==> src/rtl/muldiv_unit.sv <==
// Iterative 32-bit multiply/divide unit with HI/LO result registers.
// One radix-2 step per clock: 32 iterations plus a sign-fix/writeback cycle.
module muldiv_unit (
  input  logic        clk,
  input  logic        rst,
  input  logic        start,
  input  logic [1:0]  op,
  input  logic [31:0] rs_val,
  input  logic [31:0] rt_val,
  input  logic        wr_hi,
  input  logic        wr_lo,
  input  logic [31:0] wdata,
  output logic        busy,
  output logic        done,
  output logic [31:0] hi,
  output logic [31:0] lo
);

  typedef enum logic [1:0] {IDLE, RUN, FIN} state_t;

  state_t      state, state_nxt;
  logic        is_div;
  logic [31:0] a_r, b_r;
  logic        sign_a, sign_b;
  logic [4:0]  cnt;
  logic [63:0] acc;

  logic        in_sign_a, in_sign_b;
  logic [31:0] abs_rs, abs_rt;
  logic [32:0] mul_sum;
  logic [64:0] div_sh;
  logic        div_ge;
  logic [31:0] div_diff;
  logic [63:0] acc_step;
  logic        neg;
  logic [63:0] prod_fix;
  logic [31:0] q_fix, r_fix, rs_orig;

  always_comb begin
    in_sign_a = ~op[0] & rs_val[31];
    in_sign_b = ~op[0] & rt_val[31];
    abs_rs    = in_sign_a ? -rs_val : rs_val;
    abs_rt    = in_sign_b ? -rt_val : rt_val;
  end

  // Multiply: acc = {partial product, remaining multiplier bits}, shifted right.
  // Divide:   acc = {partial remainder, dividend/quotient bits}, shifted left.
  always_comb begin
    mul_sum  = {1'b0, acc[63:32]} + (acc[0] ? {1'b0, a_r} : 33'd0);
    div_sh   = {acc, 1'b0};
    div_ge   = div_sh[64:32] >= {1'b0, b_r};
    div_diff = div_sh[63:32] - b_r;
    if (is_div)
      acc_step = div_ge ? {div_diff, div_sh[31:1], 1'b1} : div_sh[63:0];
    else
      acc_step = {mul_sum, acc[31:1]};
  end

  always_comb begin
    neg      = sign_a ^ sign_b;
    prod_fix = neg ? -acc : acc;
    q_fix    = neg ? -acc[31:0] : acc[31:0];
    r_fix    = sign_a ? -acc[63:32] : acc[63:32];
    rs_orig  = sign_a ? -a_r : a_r;
  end

  always_ff @(posedge clk or posedge rst) begin
    if (rst) state <= IDLE;
    else     state <= state_nxt;
  end

  always_comb begin
    state_nxt = state;
    busy      = (state != IDLE);
    case (state)
      IDLE:    if (start) state_nxt = RUN;
      RUN:     if (cnt == 5'd31) state_nxt = FIN;
      FIN:     state_nxt = IDLE;
      default: state_nxt = IDLE;
    endcase
  end

  always_ff @(posedge clk or posedge rst) begin
    if (rst) begin
      is_div <= 1'b0;
      a_r    <= '0;
      b_r    <= '0;
      sign_a <= 1'b0;
      sign_b <= 1'b0;
      cnt    <= '0;
      acc    <= '0;
      done   <= 1'b0;
      hi     <= '0;
      lo     <= '0;
    end else begin
      done <= 1'b0;
      case (state)
        IDLE: begin
          if (wr_hi) hi <= wdata;
          if (wr_lo) lo <= wdata;
          if (start) begin
            is_div <= op[1];
            a_r    <= abs_rs;
            b_r    <= abs_rt;
            sign_a <= in_sign_a;
            sign_b <= in_sign_b;
            cnt    <= '0;
            acc    <= op[1] ? {32'd0, abs_rs} : {32'd0, abs_rt};
          end
        end
        RUN: begin
          acc <= acc_step;
          cnt <= cnt + 5'd1;
        end
        FIN: begin
          done <= 1'b1;
          if (!is_div) begin
            hi <= prod_fix[63:32];
            lo <= prod_fix[31:0];
          end else if (b_r == '0) begin
            hi <= rs_orig;
            lo <= '1;
          end else begin
            hi <= r_fix;
            lo <= q_fix;
          end
        end
        default: ;
      endcase
    end
  end

endmodule

==> config.mk <==
export PLATFORM = asap7
export DESIGN_NAME = muldiv_unit
export DESIGN_NICKNAME = d
export VERILOG_FILES = /design/src/rtl/muldiv_unit.sv
export SDC_FILE = /design/constraint.sdc
export NUM_CORES = 1
export LEC_CHECK = 0
export BUFFER_PORTS_ARGS = -buffer_cell BUFx2_ASAP7_75t_R
export CORE_MARGIN = 1
export CORE_UTILIZATION = 55
export CORNER = TC
export CTS_BUF_LIST = BUFx4_ASAP7_75t_R BUFx8_ASAP7_75t_R
export DETAILED_ROUTE_END_ITERATION = 16
export HOLD_SLACK_MARGIN = 15.0
export PLACE_DENSITY_LB_ADDON = 0.25
export SYNTH_ARGS = -nofsm -noshare
export SYNTH_HDL_FRONTEND = slang
export SYNTH_SLANG_ARGS = --single-unit
==> constraint.sdc <==
# times in ps, capacitances in fF
create_clock -name clk -period 891 [get_ports clk]
set_input_delay 89.1 -clock clk [delete_from_list [all_inputs] [get_ports clk]]
set_output_delay 89.1 -clock clk [all_outputs]
set_load 2 [all_outputs]
# Yosys cells after proc, flatten, opt, wreduce, memory -nomap -nowiden
# Cells that the tools add are included.
[totals]
register_bits = 203
inputBits = 103
output_inout_bits = 66
wordCells = 68
[op_classes]
add_sub_neg = 9
n_lt_le_gt_ge = 1
eq_ne = 7
mux = 26
bitwise_logic = 4
reduce_logical = 10
[ops]
columns = ["operator", "count"]
rows = [
  ["$mux W32", 13],
  ["$mux W64", 4],
  ["$neg A32 Y32", 5],
  ["$pmux W32 S2", 2],
  ["$pmux W64 S2", 1],
  ["$neg A64 Y64", 1],
  ["$add A32 B32 Y33", 1],
  ["$ge A33 B32 Y1", 1],
  ["$logic_not A32 Y1", 1],
  ["$sub A32 B32 Y32", 1],
  ["$pmux W5 S2", 1],
  ["$reduce_and A2 Y1", 5],
  ["$ne A2 B2 Y1 const B", 4],
  ["$reduce_bool A2 Y1", 3],
  ["$add A5 B1 Y5 const B", 1],
  ["$eq A5 B5 Y1 const B", 1],
  ["$mux W5", 1],
  ["$mux W2", 2],
  ["$pmux W2 S2", 1],
  ["$and A1 B1 Y1", 2],
  ["$eq A2 B1 Y1 const B", 1],
  ["$eq A2 B2 Y1 const B", 1],
  ["$logic_not A2 Y1", 1],
  ["$mux W1", 1],
  ["2 further kinds", 2],
]

# Longest topological paths before layout
# Gate-level depths: netlist of run 1.
[depth]
depth_word = 6
mapped_depth = 19

# Worst setup path after synthesis of run 1
# No wires, ideal clock.
[synth_timing]
kind = "flip-flop to flip-flop"
from = "reg acc[0]"
to = "reg acc[61]"
arrival_time_ps = 673.6
required_ps = 882.5
setup_slack_ps = 208.9
stages_incl_launch_ff = 20
path_buffers = 7
cell_sequence = "DFFASRHQNx1 -> BUFx2 -> BUFx2 -> BUFx2 -> BUFx2 -> BUFx2 -> BUFx2 -> BUFx2 -> OR2x2 -> FAx1 -> INVx1 -> AO21x1 -> OA33x2 -> AO21x1 -> AO21x1 -> OA211x2 -> AO21x1 -> OA21x2 -> XNOR2x2 -> AO222x2"
[synth_between]
elab_chain_cells = 4
[synth_rtl]
columns = ["element", "line_no", "source"]
rows = [
  ["start: declaration", "26", "logic [63:0] acc;"],
  ["start signal: assignment", "108", "acc <= op[1] ? {32'd0, abs_rs} : {32'd0, abs_rt};"],
  ["start signal: assignment", "112", "acc <= acc_step;"],
  ["$mux W32", "49", "mul_sum = {1'b0, acc[63:32]} + (acc[0] ? {1'b0, a_r} : 33'd0);"],
  ["$add A32 B32 Y33", "49", ""],
  ["$mux W64", "53", "if (is_div)"],
  ["$pmux W64 S2", "97", "case (state)"],
]
# Every way passes these cells.
# A chain may end at the register's enable or synchronous reset.

# Final worst setup path of run 1
[layout_timing]
from = "reg acc[0]"
to = "reg hi[25]"
[layout_between]
elab_chain_cells = 4
[layout_rtl]
columns = ["element", "line_no", "source"]
rows = [
  ["$neg A64 Y64", "61", "prod_fix = neg ? -acc : acc;"],
  ["$mux W64", "61", ""],
  ["$mux W32", "117", "if (!is_div) begin"],
  ["$pmux W32 S2", "97", ""],
  ["end signal: assignment", "99", "if (wr_hi) hi <= wdata;"],
  ["end signal: assignment", "118", "hi <= prod_fix[63:32];"],
  ["end signal: assignment", "121", "hi <= rs_orig;"],
  ["end: declaration", "15", "output logic [31:0] hi,"],
]
# Every way passes these cells.

==> results of run 1 <==
-- metrics by stage --
step / cell area (sq um) / hold slack, ps / setup WS, ps / power, uW
after CTS: 341 / 25.7 / 311 / 3570
final: 341 / 25.8 / 302 / 3610
after global routing: 341 / 24.8 / 294 / 3710
after detailed placement: 333 / 58.7 / 316 / 3310
after floorplan: 330 / 54.8 / 209 / 3030
after global placement: 333 / 57.6 / 324 / 3290
-- sequential cells by signal, indices dropped and copies added (netlist names) --
register and cells:
sign_a 1, cnt 5, acc 64, state 2
b_r 32, lo 32, a_r 32, hi 32
sign_b 1, is_div 1, done 1
-- layout by cell type, fill, tap and decap left out, types with 103 or more instances in the layout --
master,instances
BUFx2,168
AND2x2,151
NAND2x1,146
XNOR2x2,236
TIEHIx1,203
AO21x1,309
OA21x2,181
AND3x1,103
NOR2x1,128
INVx1,171
DFFASRHQNx1,203
-- worst max-delay path, stage by stage, from the launching register on --
cell and delay (ps):
DFFASRHQNx1 108, BUFx3 53, AND5x1 60, AND4x1 54, AND3x1 49, AND2x2 56
AND2x2 39, AO21x1 22, XNOR2x2 34, AO221x1 30, OA211x2 38, AO21x1 25
-- metal layers --
layer	GRT usage, %	vias up	routed length [microns]
M4	4.82	240	1480
M5	3.18	16	317
M1	-	9255	-
M7	0.165	-	10
M2	38.5	14500	3180
M3	29.9	2525	4220
M6	0	2	11
-- layout make-up --
class / instances / area [sq um]
clock buffer: 40 / 6.71
sequential: 203 / 77.0
tie: 203 / 8.88
fill: 3107 / 239
tap: 178 / 5.19
multi-input combinational: 2005 / 220
timing repair buffer: 189 / 14.3
clock inverter: 8 / 0.554
inverter: 174 / 7.68
-- logic make-up (layout without fill, tap and decap cells) --
logic type | count (synthesis) | count (layout)
flip-flops | 203 | 203
buffers and inverters | 396 | 411
other | 1 | 203
AND/OR/NAND/NOR | 837 | 837
AO/OA/AOI/OAI | 817 | 817
adder cells (fa/ha/maj) | 44 | 44
XOR/XNOR | 307 | 307
-- worst max path at each step --
stage                      start  slack (ps)      end
after floorplan           acc[0]         209  acc[61]
after global placement    acc[0]         324   hi[25]
after detailed placement  acc[0]         316   hi[25]
after CTS                 acc[0]         311   hi[25]
after global routing      acc[0]         294   hi[25]
final                     acc[0]         302   hi[25]
-- power by group through the flow --
| stage | sequential, uW | clock (uW) | combinational (uW) |
|---|---|---|---|
| 6_report | 783 | 254 | 2570 |
| 5_1_grt | 790 | 264 | 2660 |
| 4_1_cts | 771 | 253 | 2540 |
| 3_5_place_dp | 777 | 0 | 2540 |
| 3_3_place_gp | 772 | 0 | 2520 |
| 2_1_floorplan | 576 | 0 | 2450 |
==> metrics.md, run 1 <==
| Metric | Value |
|---|---|
| Row count | 89 |
| Ant diodes | 0 |
| Sequential-to-total area share from yosys stat | between 20% and 30% |
| Placed cells | slightly below 3000 |
| Worst vdd ir | slightly above 3 mV |
| CP Max Fanout | 19 |
| Mapped cell area | 321 sq um |
| Gate power share | between 70% and 80% |
| H-tree depth | 1 |
| Fin. max-slew vios | 0 |
| Share of layout cells above drive strength 1 | 42.2% |
| Crit path DAT | 668 ps |
| Cell count after synthesis | ~2600 |
| Synthesis Warnings | 1 |
| RSZ-0062 raised after global routing | no |
| Global-route wire length before repair | around 13000 microns |
| Leak | between 0.2 and 0.25 uW |
| Post-route ant nets | 0 |
| Slew headroom | about a quarter |
| Clk sinks | 203 |
| Vias after detailed routing | approximately 26000 |
| CTS tree | done |
| Combinational family with the most area after synthesis | compound AO/OA/AOI/OAI gates |
| Post-synthesis compound-gate area fraction | about 28% |
| Die area | roughly 700 sq um |
| FF-to-FF Start | acc[0] |
| Clock skew | ~6.7 ps |
| TritonCTS Buffers | 27 |
| DP HPWL | roughly 7200 microns |
| Cell variety after synth | 40 |
| Crit path launch type | flop |
| Period Utilization, post-route | between 60% and 70% |
| PwrDens | about 11000 mW/mm^2 |
| Non-Filler Instances | 3000 |
| WL per Instance | 3.07 microns |
| Switching part of the total | between 40 and 50% |
| Count leader, synth | AO21x1 |
| Post-synth top area cell | DFFASRHQNx1 |
| DRT Wirelength | 9220 microns |
| Final Critical Period | about 600 ps |
| Status | finished clean |
| Slew @ Worst Pin | 239 ps |
| Num ports | 169 |
| R2r setup slk | approximately 300 ps |
| Number of global-route vias before repair | between 20000 and 25000 |
| Worst hold path type | input port to async pin |
| Asr flop ratio synth | between 90% and 100% |
| Ys flop type | DFFASRHQNx1 |
| Adder-Cell Fraction of Synth Area | 1.84% |
| Max-cap violations | 0 |
| Core footprint | around 580 sq um |
| Hold_buf cts | 0 |
| Area Overhead vs Synth | 6.05% |
| Clock latency on the worst-skew pair | roughly 88 ps |
| Crit path required time | around 970 ps |
| Nets | just under 3000 |
| Number of remaining DRC errors | 0 |
| Number of setup violations in the final report | 0 |
| Reg power frac | between 20 and 25% |
| Clock power share | 7.0% |
| Final Hold Viols | 0 |
| Die W | 26.2 microns |
| Port bufs | between 150 and 200 |
| NetSw | 1550 uW |
| Largest cells by area after synthesis | DFFASRHQNx1 (24%), XNOR2x2 (12%), AO21x1 (8.4%), OA21x2 (5.8%), BUFx2 (5.0%) |
| Avg Inst Size Synth | about 0.12 sq um |
| Crit path capture type | flop |
| Simple-gate area share of the yosys netlist | a little under a quarter |
| Reg-to-reg critical path endpoint | hi[25] |
| All-Layer GR Usage | 15.6% |
| Vias per cell | 8.83 |
| Critical path class | flop to flop |
| Starting Density | 55.4% |
| Setup tns final | 0 ps |
| Core Util, Final | 58.7% |
| Fmax | 1.70 GHz |
| Power Internal | 2060 uW |
| # Post-CTS Setup Buffers | 0 |
| #FFs+latches synth | 203 |
| Gpl congestion | ~0.7 |
| Most common library cells after synthesis | AO21x1 (309), XNOR2x2 (236), BUFx2 (222), DFFASRHQNx1 (203), OA21x2 (181) |
| First-pass detailed-route iteration total | 5 |
| Post-CTS sizing | 0 |
| Max clock buf depth | 3 |
| Chip height | ~26 microns |
| Clock transition at path regs | 16 ps |
| Grt total ovfl | 0 |
| R2r worst-path depth | 11 |
| Largest net degree at the start of global routing | 90 |
| Xor and xnor fraction of the mapped netlist area | approximately 15% |
| Iter 0 DRT Violations | about 770 |
| Clock Tree Root | BUFx8 |
| Post-synth top area share | 24.0% |
No activity file was read; power rests on OpenSTA's default activity.
==> inputs of run 2 (changes only) <==
--- a/config.mk
+++ b/config.mk
@@ -5,6 +5,7 @@
 export SDC_FILE = /design/constraint.sdc
 export NUM_CORES = 1
 export LEC_CHECK = 0
+export ABC_AREA = 1
 export BUFFER_PORTS_ARGS = -buffer_cell BUFx2_ASAP7_75t_R
 export CORE_MARGIN = 1
 export CORE_UTILIZATION = 55
==> constraint.sdc (replaced) <==
# times in ps, capacitances in fF
create_clock -name clk -period 620 [get_ports clk]
set_input_delay 62 -clock clk [delete_from_list [all_inputs] [get_ports clk]]
set_output_delay 62 -clock clk [all_outputs]
set_load 2 [all_outputs]
==> run 2 against run 1 <==
Effect of this change: global-route usage grew 0.65 points; die area grew 10%; register-to-register slack lost 200 ps; via count grew 14%; synthesized cell count grew 21%; clock skew grew 0.92 ps; largest cell class unchanged; cell count grew 23%; clock power grew 35%; count of clock-buffer cells in the layout shrank 4; synthesized area grew 11%.
==> metrics.md, run 2 <==
| Metric | Value |
|---|---|
| DP HPWL | 8580 microns (+19%) |
| Final Hold Viols | 0 (unchanged) |
| Avg Inst Size Synth | 0.113 sq um (-8.1%) |
| Setup tns final | 0 ps (unchanged) |
| Iter 0 DRT Violations | 646 (-16%) |
| Post-synth top area share | 21.6% (-2.4 points) |
| Crit path capture type | flop |
| Clock latency on the worst-skew pair | 89 ps (+2 ps) |
| Max FFs per register | 64 (unchanged) |
| Critical path class | flop to flop |
| Row count | 94 (+5.6%) |
| Synthesis Warnings | 1 (unchanged) |
| Top reg by flops | acc |
| H-tree depth | 1 (unchanged) |
| Ys flop type | DFFASRHQNx1 |
| Pwr Total | 5520 uW (+53%) |
| Worst vdd ir | 5.17 mV (+71%) |
| DRT Wirelength | 10600 microns (+15%) |
| Crit path required time | 686 ps (-284 ps) |
| RSZ-0062 raised after global routing | no |
| Number of remaining DRC errors | 0 (unchanged) |
| Area Overhead vs Synth | 7.24% |
| Crit path launch | acc[45] |
| First-pass detailed-route iteration total | 4 (-1) |
| Post-route ant nets | 0 (unchanged) |
| Nets | 3548 (+22%) |
| Clk sinks | 203 (unchanged) |
| Period Utilization, post-route | 82.8% (+17 points) |
| Max-cap violations | 0 (unchanged) |
| Ant diodes | 0 (unchanged) |
| CP Max Fanout | 20 (+1) |
| Largest net degree at the start of global routing | 67 (-26%) |
| Gpl congestion | 0.673 (-2.6%) |
| Die area | 754 sq um (+10%) |
| Status | finished clean |
| Fmax | 1.95 GHz (+15%) |
| Post-CTS sizing | 0 (unchanged) |
| CP cell instances | INVx1, AND2x2, AOI21x1, OAI21x1, AOI21x1, OAI21x1, AOI21x1, NAND2x2, INVx2, NAND2x1, NOR2x1, OAI21x1, NAND2x1 |
| Worst Hold Path Cells | 4 |
| Clock skew | 7.63 ps (+0.923 ps) |
| Num ports | 169 (unchanged) |
| Cell variety after synth | 44 (+10%) |
| Fin. max-slew vios | 0 (unchanged) |
| Crit path launch type | flop |
| Max clock buf depth | 3 (unchanged) |
| Slew @ Worst Pin | 292 ps (+53.0 ps) |
| Final Critical Period | 513 ps (-75.9 ps) |
| Hold worst-path end | a_r[27] |
| Clock transition at path regs | 17 ps (about the same) |
| Vias after detailed routing | 30100 (+14%) |
| Fillers | 3663 (+18%) |
| Port bufs | 168 (unchanged) |
| Hold_sp | rs_val[27] |
| R2r setup slk | 107 ps (-195 ps) |
| Die W | 27.5 microns (+4.9%) |
| R2r worst-path depth | 13 (+2) |
| CTS tree | done |
| Most common library cells after synthesis | INVx1 (391), AO21x1 (383), NAND2x1 (312), NOR2x1 (310), OAI21x1 (301) |
| # Post-CTS Setup Buffers | 0 (unchanged) |
| Share of layout cells above drive strength 1 | 22.7% (-19 points) |
| Asr flop ratio synth | 100% (unchanged) |
| Sequential-to-total area share from yosys stat | 21.6% (-2.4 points) |
| Cell count after synthesis | 3148 (+21%) |
| FF-to-FF Start | acc[45] |
| Global-route wire length before repair | 15400 microns (+16%) |
| Leak | 0.266 uW (+9.5%) |
| Vias per cell | 8.14 (-7.8%) |
| Core footprint | 646 sq um (+11%) |
| Crit path DAT | 580 ps (-89 ps) |
| #FFs+latches synth | 203 (unchanged) |
| All-Layer GR Usage | 16.3% (+0.65 points) |
| Reg-to-reg critical path endpoint | acc[39] |
| TritonCTS Buffers | 27 (unchanged) |
| CP max stage delay | 99 ps (-9 ps) |
| Most common cell after layout, fill and taps aside | INVx1 |
| Slew headroom | 8.63% (-17 points) |
| Number of global-route vias before repair | 26200 (+17%) |
| Post-synth top area cell | DFFASRHQNx1 |
| WL per Instance | 2.86 microns (-7.0%) |
| Worst hold path type | input port to flop |
| Top delay family on crit path | simple AND/OR/NAND/NOR gates |
| Grt total ovfl | 0 (unchanged) |
| Crit path max-delay cell type | DFFASRHQNx1 |
| WP buf/inv | 2 (+1) |
| Largest cells by area after synthesis | DFFASRHQNx1 (22%), OAI21x1 (9.8%), AO21x1 (9.4%), AOI21x1 (7.8%), NAND2x1 (7.7%) |
| Number of setup violations in the final report | 0 (unchanged) |
| Chip height | 27.5 microns (+4.9%) |
| Mapped cell area | 357 sq um (+11%) |
| Starting Density | 55.2% (-0.14 points) |
| Count leader, synth | INVx1 |
| PwrDens | 14400 mW/mm^2 (+36%) |
| Clock Tree Root | BUFx8 |
| Most frequent cells in the layout | INVx1 (385), AO21x1 (382), NAND2x1 (312) |
## run 2: changes by cell type in the layout (fill, tap and decap cells not counted), moves of 166 or more
| cell | delta |
|---|---|
| NAND2x1 | +166 |
| NOR2x1 | +182 |
| OAI21x1 | +255 |
| AOI21x1 | +204 |
| INVx1 | +214 |
| XNOR2x2 | -200 |
## run 2: worst reg2reg max path, stage delays in order (launching register included)
cell         delay [ps]
DFFASRHQNx1          99
INVx1                48
AND2x2               38
AOI21x1              21
OAI21x1              20
AOI21x1              28
OAI21x1              18
AOI21x1              29
NAND2x2              44
INVx2                53
NAND2x1              41
NOR2x1               23
OAI21x1              13
NAND2x1              17
## run 2: worst max-delay path by stage
stage / to / slack [ps] / depth (start not counted)
floorplan: a_r[0] / 1 / 1
global placement: acc[39] / 127 / 13
detailed placement: acc[39] / 118 / 13
CTS: acc[39] / 115 / 13
global route: acc[39] / 90 / 13
finish: acc[39] / 107 / 13
## run 2: layout make-up
class	instances	area, sq um	share of cell area (%)
tap	236	6.88	1.80
multi-input combinational	2366	247	64.6
tie	203	8.88	2.32
clock buffer	36	5.79	1.51
inverter	403	18.0	4.71
sequential	203	77.0	20.1
clock inverter	10	0.773	0.202
timing repair buffer	239	18.3	4.77
## run 2: kinds of logic after synthesis
kind of cell	synth area share, %
fa+ha+maj	0.188
compound gates	32.3
simple gates	29.6
flops	21.6
other cells	0.0123
buf+inv	9.17
xor+xnor	7.21
## run 2: power breakdown
part           leakage [uW]  internal (uW)  switching, uW
clock               0.00860            184            158
combinational         0.223           1740           2440
sequential           0.0352            668            329
total                 0.266           2590           2930
## run 2: routing by layer
| metal | GRT usage, % | wire length [microns] | part of all wire (%) |
|---|---|---|---|
| M5 | 2.57 | 287 | 2.7 |
| M7 | 0 | 0 | 0 |
| M6 | 0.172 | 27 | 0.26 |
| M4 | 6.42 | 1700 | 16 |
| M3 | 33.1 | 5110 | 48 |
| M2 | 37.1 | 3440 | 33 |
## run 2: per-stage QoR
step	std cells	setup WS [ps]	hold WS, ps	cell area (sq um)	utilization (%)
final	3696	107	17.5	382	59.2
after global routing	3696	90.3	16.1	382	59.2
after CTS	3695	115	15.1	382	59.2
after detailed placement	3620	118	56.9	374	57.9
after global placement	3620	127	56.6	374	57.9
after floorplan	3350	1.43	54.8	365	-
## run 2: timing repair
item | 4_1_cts | 5_1_grt
hold endpoints to repair | 78 | 1
hold buffers | 29 | 1
setup endpoints to repair | 0 | 0
==> inputs of run 3 (changes only) <==
==> constraint.sdc (replaced) <==
# times in ps, capacitances in fF
create_clock -name clk -period 470 [get_ports clk]
set_input_delay 47 -clock clk [delete_from_list [all_inputs] [get_ports clk]]
set_output_delay 47 -clock clk [all_outputs]
set_load 2 [all_outputs]
==> run 3 against run 2 <==
Effect of this change: the flow now finishes with violations (max-slew violations); critical endpoint is now acc[59]; global-route usage up 0.38 points; non-clock buffer count up 141; critical path type unchanged; highest routed layer unchanged; via count up 2.1%; power up 35%; count of clock-buffer cells in the layout up 4.
==> metrics.md, run 3 (synthesis gave the netlist of run 2 again) <==
| Metric | Value |
|---|---|
| Area Overhead vs Synth | 10.9% |
| First-pass detailed-route iteration total | 4 (unchanged) |
| Top reg by flops | acc |
| Fmax | 2.26 GHz (+16%) |
| Post-route ant nets | 0 (unchanged) |
| H-tree depth | 1 (unchanged) |
| Row count | 94 (unchanged) |
| Port bufs | 168 (unchanged) |
| Most frequent cells in the layout | INVx1 (385), AO21x1 (382), NAND2x1 (312) |
| Clock skew | 10.8 ps (+3.12 ps) |
| TritonCTS Buffers | 28 (+3.7%) |
| Final Critical Period | 443 ps (-70.6 ps) |
| DP HPWL | 8730 microns (+1.8%) |
| Largest net degree at the start of global routing | 122 (+82%) |
| Final Hold Viols | 0 (unchanged) |
| Crit path launch type | flop |
| Grt total ovfl | 0 (unchanged) |
| Setup WS post-layout | 27.3 ps (-79.4 ps) |
| Fillers | 3589 (-2.0%) |
| Leak | 0.283 uW (+6.4%) |
| Vias after detailed routing | 30700 (+2.1%) |
| RSZ-0062 raised after global routing | no |
| Crit path required time | 535 ps (-151 ps) |
| Num ports | 169 (unchanged) |
| Clock Tree Root | BUFx8 |
| Crit path capture type | flop |
| Gpl congestion | 0.680 (+1.1%) |
| Iter 0 DRT Violations | 624 (-3.4%) |
| WL per Instance | 2.79 microns (-2.2%) |
| Die area | 754 sq um (unchanged) |
| Period Utilization, post-route | 94.2% (+11 points) |
| Number of setup violations in the final report | 0 (unchanged) |
| Worst hold path type | input port to flop |
| Failing checks | max-slew violations |
| Starting Density | 55.2% (unchanged) |
| Most frequent cell on the critical path | NAND2x1 |
| Clock transition at path regs | 17 ps (about the same) |
| Max-cap violations | 0 (unchanged) |
| WP buf/inv | 2 (unchanged) |
| Clk sinks | 203 (unchanged) |
| All-Layer GR Usage | 16.6% (+0.38 points) |
| # Post-CTS Setup Buffers | 0 (unchanged) |
| Ant diodes | 0 (unchanged) |
| Number of remaining DRC errors | 0 (unchanged) |
| Clock latency on the worst-skew pair | 92 ps (+3 ps) |
| Fin Hold WS | 16.1 ps (-1.32 ps) |
| CTS tree | done |
| Global-route wire length before repair | 15800 microns (+2.4%) |
| Critical path class | flop to flop |
| Die W | 27.5 microns (unchanged) |
| Slew @ Worst Pin | 338 ps (+45.3 ps) |
| Crit path max-delay cell type | DFFASRHQNx1 |
| Vias per cell | 8.00 (-1.7%) |
| CP Max Fanout | 42 (+110%) |
| Crit path DAT | 508 ps (-72 ps) |
| Setup tns final | 0 ps (unchanged) |
| Share of layout cells above drive strength 1 | 25.8% (+3.1 points) |
| CP cell instances | BUFx6f, OR3x1, NAND2x1, NOR2x1, NAND2x1, NOR2x1, NAND2x1, INVx1, OAI21x1, NAND3x1, AOI21x1, AOI21x1, OAI21x1 |
| Nets | 3690 (+4.0%) |
| Worst vdd ir | 7.02 mV (+36%) |
| Core footprint | 646 sq um (unchanged) |
| Number of global-route vias before repair | 27000 (+2.9%) |
| Top delay family on crit path | simple AND/OR/NAND/NOR gates |
| Max FFs per register | 64 (unchanged) |
| DRT Wirelength | 10700 microns (+1.5%) |
| Post-CTS sizing | 0 (unchanged) |
| Most common cell after layout, fill and taps aside | INVx1 |
| CP max stage delay | 72 ps (-27 ps) |
| Slew headroom | -5.53% (-14 points) |
| Hold_buf cts | 109 (+280%) |
| Max clock buf depth | 3 (unchanged) |
| Chip height | 27.5 microns (unchanged) |
| Fin. max-slew vios | 21 (+21) |
| Status | complete, but fails checks |
| PwrDens | 18800 mW/mm^2 (+30%) |
| Setup slack at placement | 40.2 ps (-77.7 ps) |
## run 3: changes by cell type in the layout (fill, tap and decap cells not counted), moves of 2 or more
| cell | change |
|---|---|
| BUFx2 | +79 |
| BUFx3 | +50 |
| BUFx6f | +9 |
| BUFx8 | +5 |
| BUFx10 | +2 |
| INVx2 | -2 |
| INVx6 | -2 |
## run 3: worst paths after layout
kind	start	slack [ps]	endpoint	cells past startpoint
min	rs_val[17]	16	a_r[17]	4
min in group asynchronous	rst	17	a_r[25]	5
min reg2reg	lo[16]	58	lo[16]	1
max in group asynchronous	rst	318	cnt[4]	6
max	acc[0]	27	acc[59]	13
max reg2reg	acc[0]	27	acc[59]	13
## run 3: power breakdown
group,leakage (uW),internal (uW),switching [uW],total (uW)
Clock,0.00957,273,211,484
Sequential,0.0352,881,344,1220
Combinational,0.239,2390,3340,5720
## run 3: metal layers
metal	up-vias	routed length, microns	track usage [%]
M4	254	1600	5.44
M5	4	296	2.93
M7	-	0	0
M1	11000	-	-
M6	0	5	0
M3	2682	5310	34.7
M2	16700	3510	37.8
## run 3: final cells by class
| cell class | instances | area [sq um] | area share (%) |
|---|---|---|---|
| multi-input combinational | 2366 | 247 | 62.4 |
| sequential | 203 | 77.0 | 19.5 |
| timing repair buffer | 380 | 30.5 | 7.72 |
| inverter | 403 | 18.0 | 4.56 |
| tie | 203 | 8.88 | 2.24 |
| tap | 236 | 6.88 | 1.74 |
| clock buffer | 40 | 6.56 | 1.66 |
| clock inverter | 8 | 0.875 | 0.221 |
## run 3: worst min-delay path: cells and delay by family
kind	cells	cell delay [ps]
AOI/OAI and AO/OA	1	20
xor gates and xnor gates	1	24
buffers and inverters	1	17
and+or+nand+nor	1	13
## run 3: stage by stage
step / power (uW) / utilization [%] / instances / cell area (sq um)
after floorplan: 6030 / - / 3350 / 365
after global placement: 6760 / 58.8 / 3681 / 380
after detailed placement: 6820 / 58.8 / 3681 / 380
after CTS: 7320 / 61.2 / 3838 / 395
after global routing: 7630 / 61.3 / 3839 / 396
final: 7430 / 61.3 / 3839 / 396
